**src/rtl/lfsr_gen.sv**
```systemverilog
// Fibonacci LFSR PRBS generator: seed load, shift enable, wrap pulse, all-zero detect.
// Optional build macro LFSR_LOCKUP_RECOVER_EN: a step from the all-zero state reloads SEED.
module lfsr_gen #(
  parameter int unsigned      WIDTH = 4,
  parameter logic [WIDTH-1:0] TAPS  = 4'b1001,
  parameter logic [WIDTH-1:0] SEED  = '1
) (
  input  logic             clk,
  input  logic             res,
  input  logic             en,
  input  logic             load,
  input  logic [WIDTH-1:0] seed,
  output logic             y,
  output logic [WIDTH-1:0] state,
  output logic             wrap,
  output logic             lockup
);

  logic [WIDTH-1:0] state_q, state_d;
  logic [WIDTH-1:0] ref_q, ref_d;
  logic             wrap_q, wrap_d;
  logic             feedback;
  logic             is_zero;

  always_comb begin
    is_zero  = (state_q == '0);
    feedback = ^(state_q & TAPS);
    state_d  = state_q;
    ref_d    = ref_q;
    wrap_d   = 1'b0;
    if (load) begin
      state_d = seed;
      ref_d   = seed;
    end else if (en) begin
`ifdef LFSR_LOCKUP_RECOVER_EN
      if (is_zero) begin
        state_d = SEED;
        ref_d   = SEED;
      end else begin
        state_d = {feedback, state_q[WIDTH-1:1]};
        wrap_d  = (state_d == ref_q);
      end
`else
      // a stuck zero register shifts to zero again; it must not count as a wrap
      state_d = {feedback, state_q[WIDTH-1:1]};
      wrap_d  = !is_zero && (state_d == ref_q);
`endif
    end
  end

  always_ff @(posedge clk or negedge res) begin
    if (!res) begin
      state_q <= SEED;
      ref_q   <= SEED;
      wrap_q  <= 1'b0;
    end else begin
      state_q <= state_d;
      ref_q   <= ref_d;
      wrap_q  <= wrap_d;
    end
  end

  assign state  = state_q;
  assign y      = state_q[0];
  assign wrap   = wrap_q;
  assign lockup = is_zero;

endmodule

```
**config.mk**
```make
export PLATFORM = ihp-sg13g2
export DESIGN_NAME = lfsr_gen
export DESIGN_NICKNAME = d
export VERILOG_FILES = /design/src/rtl/lfsr_gen.sv
export SDC_FILE = /design/constraint.sdc
export NUM_CORES = 1
export LEC_CHECK = 0
export BUFFER_PORTS_ARGS = -buffer_cell sg13g2_buf_4
export CAP_MARGIN = 30
export CORE_AREA = 18 18 81 84
export CTS_CLUSTER_DIAMETER = 40
export DETAILED_ROUTE_END_ITERATION = 12
export DIE_AREA = 0 0 99 102
export PLACE_DENSITY = 0.39
export SLEW_MARGIN = 40
export SYNTH_ARGS = -nofsm -noshare
export SYNTH_HDL_FRONTEND = slang
export SYNTH_SLANG_ARGS = --single-unit
```
**constraint.sdc**
```tcl
create_clock -name clk -period 0.8 [get_ports clk]
set_input_delay 0.04 -clock clk [delete_from_list [all_inputs] [get_ports clk]]
set_output_delay 0.04 -clock clk [all_outputs]
set_load 0.05 [all_outputs]
```
# ---- Word level (Yosys, flattened, before mapping)
# Cells that the tools add are included.
# Widths: inputs -> output; s select.
dict set report op_classes {
  n_mux 4
  reduce_logical 5
  eq_ne 1
}
# operator n
set op_table {}
lappend op_table {{$mux 4} 2}
lappend op_table {{$eq 4x4->1} 1}
lappend op_table {{$logic_not 4->1} 1}
lappend op_table {{$reduce_xor 4->1} 1}
lappend op_table {{$mux 1} 2}
lappend op_table {{$reduce_bool 2->1} 1}
lappend op_table {{$logic_and 1x1->1} 1}
lappend op_table {{$logic_not 1->1} 1}
dict set report word_totals {
  output_inout_bits 7
  wordCells 13
  inputBits 8
  reg_bits 9
}

# ---- Depth between registers and ports, before layout
# Gate-level depths: netlist of run 1.
dict set report logic_depth {
  ltp_word 5
  mapped_depth 3
  mapped_depth_nobuf 3
}

# ---- Least setup slack after synthesis of run 1
# Ideal clock, no wire load.
dict set report synth_path {
  kind {register -> register}
  from {reg state_q[3] (netlist: state[3])}
  to {reg wrap_q (netlist: wrap)}
  stages_incl_launch_ff 4
  path_slack_ns -0.332
  t_arrival_ns 0.985
  synth_period_minus_slack_ns 1.132
  setup_ns 0.147
  path_cell_list {dfrbpq_1 inv_1 nor4_2 nor4_2}
}
dict set report synth_via {
  elab_chain_len 5
  word_cells_on_any_way 7
}
# item line_no
set synth_rtl {}
lappend synth_rtl {{from (decl)} 19} ;# logic [WIDTH-1:0] state_q, state_d;
lappend synth_rtl {{from (signal assigned)} 57} ;# state_q <= state_d;
lappend synth_rtl {{$logic_not 4->1} 26} ;# is_zero = (state_q == '0);
lappend synth_rtl {{via lockup} 16} ;# output logic lockup
lappend synth_rtl {{$logic_not 1->1} 46} ;# wrap_d = !is_zero && (state_d == ref_q);
lappend synth_rtl {{$logic_and 1x1->1} 46}
lappend synth_rtl {{$mux 1} 34} ;# end else if (en) begin
lappend synth_rtl {{$mux 1} 31} ;# if (load) begin
lappend synth_rtl {{via wrap_d} 21} ;# logic wrap_q, wrap_d;
lappend synth_rtl {{to (signal assigned)} 59} ;# wrap_q <= wrap_d;
lappend synth_rtl {{to (decl)} 21}
# The timed path passes the listed nets, and every way through them passes these cells.
# A chain may end at the register's enable or synchronous reset.

# ---- Worst setup path in the final report of run 1
dict set report layout_path {
  from {reg state_q[3] (netlist: state[3])}
  to {out lockup}
}
dict set report layout_via {
  elab_chain_len 1
}
# item line_no
set layout_rtl {}
lappend layout_rtl {{$logic_not 4->1} 26}
lappend layout_rtl {{to (decl)} 16}
# Every way passes these cells.

==> summary.txt, run 1 <==
Run status
  – Status: finished clean

Yosys
  – Synth Instances: 46
  – Count of different cell masters after synthesis: 14
  – Sequential cell area fraction in the yosys report: 0.5329
  – Syn_nets: 54
  – Synth Warn #: 1
  – Synthesized area: ~830 µm²
  – Avg Inst Size Synth: roughly 18 µm²
  – Yosys reg bits: 9

Clocking
  – Clk slew on worst S/H paths: 0.06 ns
  – Hold_buf cts: 0
  – Num CTS Buffers: 3
  – Root Buffer: buf_2
  – CTS tree: built
  – H-tree depth: 1
  – Sink Count: 9
  – Worst skew pair latency: about 0.16 ns
  – Clock Path Buffers: 2

Placed design
  – DP HPWL: approximately 1.3 mm
  – Placed instance area: ~1000 µm²
  – Placement Setup Slack: 0.08589 ns
  – Gpl congestion: 0.4598
  – Port bufs: 14

Pwr
  – VDD IR-drop max: roughly 3800 µV
  – Leak: 183.8 nW
  – Power density over cell area: roughly 950 nW/µm²
  – Total Power: 1.112 mW

Worst setup path
  – Setup crit end kind: primary output
  – Worst reg2reg startpoint: state[1]$_DFFE_PN1P_
  – Critical path arrival: roughly 0.7 ns
  – Required @ worst endpoint: between 0.7 and 0.8 ns
  – CP Launch Type: register
  – CP Class: register to primary output
  – Critical path peak fanout: 3
  – Critical Path Start: state[3]$_DFFE_PN1P_

Routing
  – Via density: about 5
  – DR pass1 iterations: 2
  – Total Wirelength: between 1.5 and 2 mm
  – Vias after detailed routing: between 300 and 400
  – Routed Antenna Nets: 0
  – DRT iter0 DRCs: 4
  – Wirelength per Cell: about 22 µm
  – DRC: 0

Timing
  – Period Utilization, post-route: 0.9455
  – Least-Margin Pin Slew: 0.1619 ns
  – Relative slew slack: 0.9354
  – Setup WS post-layout: around 0.044 ns
  – Max-fanout violation count: 0
  – Final slew viol count: 0
  – TNS Setup: 0 ns
  – Min Tclk post-route: around 0.76 ns
  – Endpoints failing setup: 0
  – Final Hold Fails: 0
  – Fmax: approximately 1.3 GHz
  – RSZ-0062 raised after global routing: true
  – Post-Route Skew: between 0.003 and 0.004 ns

Worst hold path
  – Min-delay src: seed[1]
  – Worst Hold Class: primary input to register

Die
  – DIE AREA: around 10000 µm²
  – Rows: 17
  – Die X: 99 µm
  – Io pins: 15
  – N_taps: 0
  – Initial core utilization: 0.2063
  – DIE HEIGHT: 102 µm
  – Core box area: ~4000 µm²

Global route
  – Total GRT Usage: 0.02305
  – GR Util Metal4: 0
  – First-pass GRT wire length: about 2.3 mm
  – GR Util Metal2: 0.04984
  – Vias in the first global route: approximately 370
  – Largest net degree at the start of global routing: 9
  – Metal3 Track Usage GR: 0.04274
  – Initial antenna violation count: 0
  – Most used routing layer: Metal2
  – Grt total ovfl: 0

Finish
  – Final net count: ~80
  – Share of cells above drive strength 1: 0.4028
  – Area grow syn2layout: 41.45%
  – Final instance area: approximately 1200 µm²
  – Inserted Diodes: 0
  – Post-layout util: 0.2919

Run
  – Max-Cap Viols: 0
==> report_power, final <==
| part | internal (mW) | switching (mW) |
|---|---|---|
| clock | 0.0782 | 0.0962 |
| combinational | 0.131 | 0.140 |
| sequential | 0.644 | 0.0225 |
| total | 0.853 | 0.259 |
==> layout by cell type (no fill, tap or decap) <==
cell / n
a21oi_1: 8
xnor2_1: 6
buf_1: 8
nand2_1: 1
buf_8: 2
and2_1: 1
inv_4: 3
inv_1: 3
buf_2: 4
inv_2: 1
mux2_1: 3
nor2b_1: 1
nor2_1: 6
nor4_2: 2
nand3_1: 1
dfrbpq_2: 4
buf_4: 13
dfrbpq_1: 5
==> per-stage QoR <==
stage | cells | hold slack [ns]
5_1_grt | 72 | 0.002117
4_1_cts | 68 | 0.01826
3_3_place_gp | 60 | 0.1926
6_report | 72 | 0.02543
2_1_floorplan | 46 | 0.1119
3_5_place_dp | 60 | 0.1912
==> worst paths after layout <==
check / endpoint / slack (ns) / cells past startpoint
min reg2reg: ref_q[3]$_DFFE_PN1P_ / 0.30 / 2
min: state[1]$_DFFE_PN1P_ / 0.03 / 2
max in group asynchronous: ref_q[3]$_DFFE_PN1P_ / 0.54 / 2
max: lockup / 0.04 / 3
max reg2reg: wrap$_DFF_PN0_ / 0.05 / 4
min in group asynchronous: ref_q[1]$_DFFE_PN1P_ / 0.08 / 1
==> registers in the layout, indices dropped and copies added (netlist names) <==
register / cells
ref_q: 4
state: 4
wrap: 1
==> final cells by class <==
type | count | area [µm²]
repair buffers | 24 | 303.0
flip-flops and latches | 9 | 448.2
clock buffers | 3 | 27.22
multi-input cells | 29 | 335.7
clock inverters | 1 | 5.443
inverters | 6 | 50.80
fillers | 277 | 2840
==> repair_timing <==
action	in CTS	in global routing
pin swaps	1	1
resized for setup	2	2
endpoints found under the setup margin	1	1
setup buffers	4	4
==> cells by family (layout without fill, tap and decap cells) <==
group | after synthesis | in the layout | synth area share
xor gates and xnor gates | 6 | 6 | 0.1053
AOI/OAI and AO/OA | 8 | 8 | 0.08772
and+or+nand+nor | 12 | 12 | 0.1469
DFF | 9 | 9 | 0.5329
buffers and inverters | 8 | 34 | 0.06140
muxes | 3 | 3 | 0.06579
==> synthesized netlist by cell type, drive strengths merged <==
| library cell | n | share of area |
|---|---|---|
| dfrbpq | 9 | 0.53 |
| a21oi | 8 | 0.088 |
| inv | 6 | 0.042 |
| nor2 | 6 | 0.053 |
| xnor2 | 6 | 0.11 |
| mux2 | 3 | 0.066 |
| buf | 2 | 0.020 |
| nor4 | 2 | 0.053 |
| and2 | 1 | 0.011 |
| nand2 | 1 | 0.0088 |
| nand3 | 1 | 0.011 |
| nor2b | 1 | 0.011 |
==> worst max-delay path: stages (launching register included) <==
cell	delay [ns]
dfrbpq_2	0.22
inv_4	0.03
nor4_2	0.18
buf_8	0.14
==> routing by layer <==
| layer | wire length [µm] | vias up | part of all wire |
|---|---|---|---|
| Metal4 | 0 | 0 | 0 |
| Metal1 | - | 207 | - |
| Metal2 | 847 | 163 | 0.54 |
| Metal3 | 732 | 0 | 0.46 |
| Metal5 | 0 | - | 0 |
Note: power is estimated with default switching activity, not from simulation.
==> inputs of run 2 (changes only) <==
--- a/config.mk
+++ b/config.mk
@@ -5,13 +5,15 @@
 export SDC_FILE = /design/constraint.sdc
 export NUM_CORES = 1
 export LEC_CHECK = 0
+export ABC_AREA = 1
 export BUFFER_PORTS_ARGS = -buffer_cell sg13g2_buf_4
 export CAP_MARGIN = 30
 export CORE_AREA = 18 18 81 84
-export CTS_CLUSTER_DIAMETER = 40
+export CTS_CLUSTER_DIAMETER = 150
 export DETAILED_ROUTE_END_ITERATION = 12
 export DIE_AREA = 0 0 99 102
-export PLACE_DENSITY = 0.39
+export HOLD_SLACK_MARGIN = 0.1
+export PLACE_DENSITY = 0.4
 export SLEW_MARGIN = 40
 export SYNTH_ARGS = -nofsm -noshare
 export SYNTH_HDL_FRONTEND = slang
==> run 2 against run 1 <==
Effect of this change: cell area is 1.7% higher; wire length is 7.3% higher; power is 3.1% lower; synthesized cell count is 24% higher; clock skew is 0.0023 ns lower; utilization is 0.50 points higher; die area stayed put; critical endpoint unchanged; clock power is 5% higher; sequential share of layout area is 0.79 points lower.
==> summary.txt, run 2 <==
Routing
  – Via density: between 5 and 6
  – Routed Antenna Nets: 0
  – DRT iter0 DRCs: 18
  – DRC: 0
  – Wirelength per Cell: around 21 µm
  – Vias after detailed routing: around 420
  – DR pass1 iterations: 2
  – Total Wirelength: between 1.5 and 2 mm

Yosys
  – Yosys reg bits: 9
  – Sequential cell area fraction in the yosys report: 0.5283
  – Syn_nets: 65
  – Avg Inst Size Synth: roughly 15 µm²
  – Synth Instances: 57
  – Count of different cell masters after synthesis: 15
  – Synth Warn #: 1
  – Commonest cells post-synth: nand2_1, inv_1, dfrbpq_1
  – Ranking of synthesized cells by area: dfrbpq_1, nand2_1, inv_1, a221oi_1, nor2_1
  – Post-synth top area cell: dfrbpq_1
  – Main synth FF type: dfrbpq_1
  – Synthesized area: around 830 µm²
  – Most frequent cell after synthesis: nand2_1
  – Share of the synthesized area in the top cell type: 0.5283

Timing
  – Max-fanout violation count: 0
  – Post-Route Skew: ~0.0012 ns
  – Fmax: about 1.3 GHz
  – RSZ-0062 raised after global routing: true
  – Final Hold Fails: 0
  – Period Utilization, post-route: 0.9273
  – TNS Setup: 0 ns
  – Least-Margin Pin Slew: about 0.15 ns
  – Min Tclk post-route: roughly 0.74 ns
  – Endpoints failing setup: 0
  – Relative slew slack: 0.9407
  – Final slew viol count: 0
  – Setup WS post-layout: about 0.058 ns

Placed design
  – Placement Setup Slack: 0.1211 ns
  – Placed instance area: 1038 µm²
  – DP HPWL: 1.397 mm
  – Post-Place Cells: just over 70
  – Gpl congestion: approximately 0.47
  – Port bufs: 14

Worst setup path
  – Crit path max-delay family: flip-flops
  – CP bufs+invs: 2
  – Critical path arrival: roughly 0.70 ns
  – Largest stage delay, worst path: around 0.20 ns
  – Setup crit end kind: primary output
  – Critical path peak fanout: 3
  – Critical Path, Cell by Cell: nand2_2 > or2_1 > inv_1 > buf_8
  – CP Launch Type: register
  – CP Class: register to primary output
  – Max stage delay cell, worst path: dfrbpq_2
  – Required @ worst endpoint: between 0.7 and 0.8 ns

Worst hold path
  – Worst Hold Class: primary input to register

Clocking
  – Sink Count: 9
  – Clk slew on worst S/H paths: about 0.06 ns
  – Worst skew pair latency: 0.16 ns
  – H-tree depth: 1
  – CTS tree: built
  – Clock Path Buffers: 2
  – Num CTS Buffers: 3
  – Root Buffer: buf_2

Die
  – DIE HEIGHT: approximately 100 µm
  – Core box area: ~4000 µm²
  – Io pins: 15
  – Initial core utilization: 0.2081
  – Rows: 17
  – N_taps: 0
  – DIE AREA: between 10000 and 15000 µm²
  – Die X: 99 µm

Global route
  – Largest net degree at the start of global routing: 8
  – Grt total ovfl: 0
  – Initial antenna violation count: 0
  – Total GRT Usage: 0.02607
  – Vias in the first global route: 454
  – First-pass GRT wire length: approximately 2.8 mm

Finish
  – Commonest non-fill, non-tap cells in the layout: buf_4, inv_1, nand2_1
  – Final instance area: around 1200 µm²
  – Final net count: 91
  – Share of cells above drive strength 1: 0.3659
  – Area grow syn2layout: 42.61%
  – Most common cell after layout, fill and taps aside: buf_4
  – Inserted Diodes: 0
  – Non-Filler Instances: between 80 and 90

Run status
  – Status: finished clean

Pwr
  – Power density over cell area: 905.8 nW/µm²
  – VDD IR-drop max: between 5000 and 6000 µV
  – Leak: roughly 180 nW

Run
  – Max-Cap Viols: 0
run 2: cell types whose count changed in the layout (fill, tap and decap cells not counted), moves of 5 or more:
| cell | change |
|---|---|
| inv_1 | +8 |
| nand2_1 | +8 |
| buf_1 | -6 |
| xnor2_1 | -6 |
| a21oi_1 | -5 |
| dlygate4sd3_1 | +5 |
run 2: metrics by stage:
stage	hold slack, ns	utilization	total power, mW
floorplan	0.1138	-	0.7863
global placement	0.2359	0.2588	0.8760
detailed placement	0.2286	0.2588	0.8740
CTS	0.1001	0.2896	1.077
global route	0.1172	0.2968	1.134
finish	0.1026	0.2968	1.078
run 2: per-layer routing:
layer	share of wire	GRT usage	routed length (µm)
Metal2	0.53	0.06488	890
Metal3	0.47	0.04162	801
Metal4	0.0012	0	2
Metal5	0	0	0
run 2: final timing paths:
check	end	slack, ns	depth (start not counted)	start
max	lockup	0.06	4	state[3]$_DFFE_PN1P_
min	ref_q[1]$_DFFE_PN1P_	0.10	3	load
max reg2reg	wrap$_DFF_PN0_	0.08	7	state[3]$_DFFE_PN1P_
min reg2reg	ref_q[2]$_DFFE_PN1P_	0.31	2	ref_q[2]$_DFFE_PN1P_
max in group asynchronous	ref_q[3]$_DFFE_PN1P_	0.20	3	res
min in group asynchronous	state[2]$_DFFE_PN1P_	0.46	2	res
run 2: tightest hold or removal path: stages:
cell and delay [ns]:
buf_4 0.07, inv_1 0.06, a21oi_1 0.06
run 2: cell type report:
type	instances	area, µm²
Sequential cell	9	446.3
Clock buffer	3	27.22
Multi-Input combinational cell	33	310.3
Fill cell	277	2820
Clock inverter	1	5.443
Inverter	14	83.46
Timing Repair Buffer	22	317.5
run 2: what timing repair did:
item                                    4_1_cts  5_1_grt
setup buffers                                 1        1
hold buffers                                  5        0
pin swaps                                     0        0
gates resized for setup                       1        6
endpoints found under the setup margin        1        2
hold endpoints to repair                     10        0
run 2: cells by family after synthesis:
logic type	Yosys count	share of synthesized area
simple gates	24	0.2391
buf+inv	15	0.1087
flops	9	0.5283
compound gates	8	0.1065
xor+xnor	1	0.01739
run 2: power breakdown:
part           total, mW  internal (mW)  switching (mW)
combinational      0.239          0.102           0.136
sequential         0.656          0.642          0.0138
clock              0.184         0.0784           0.105
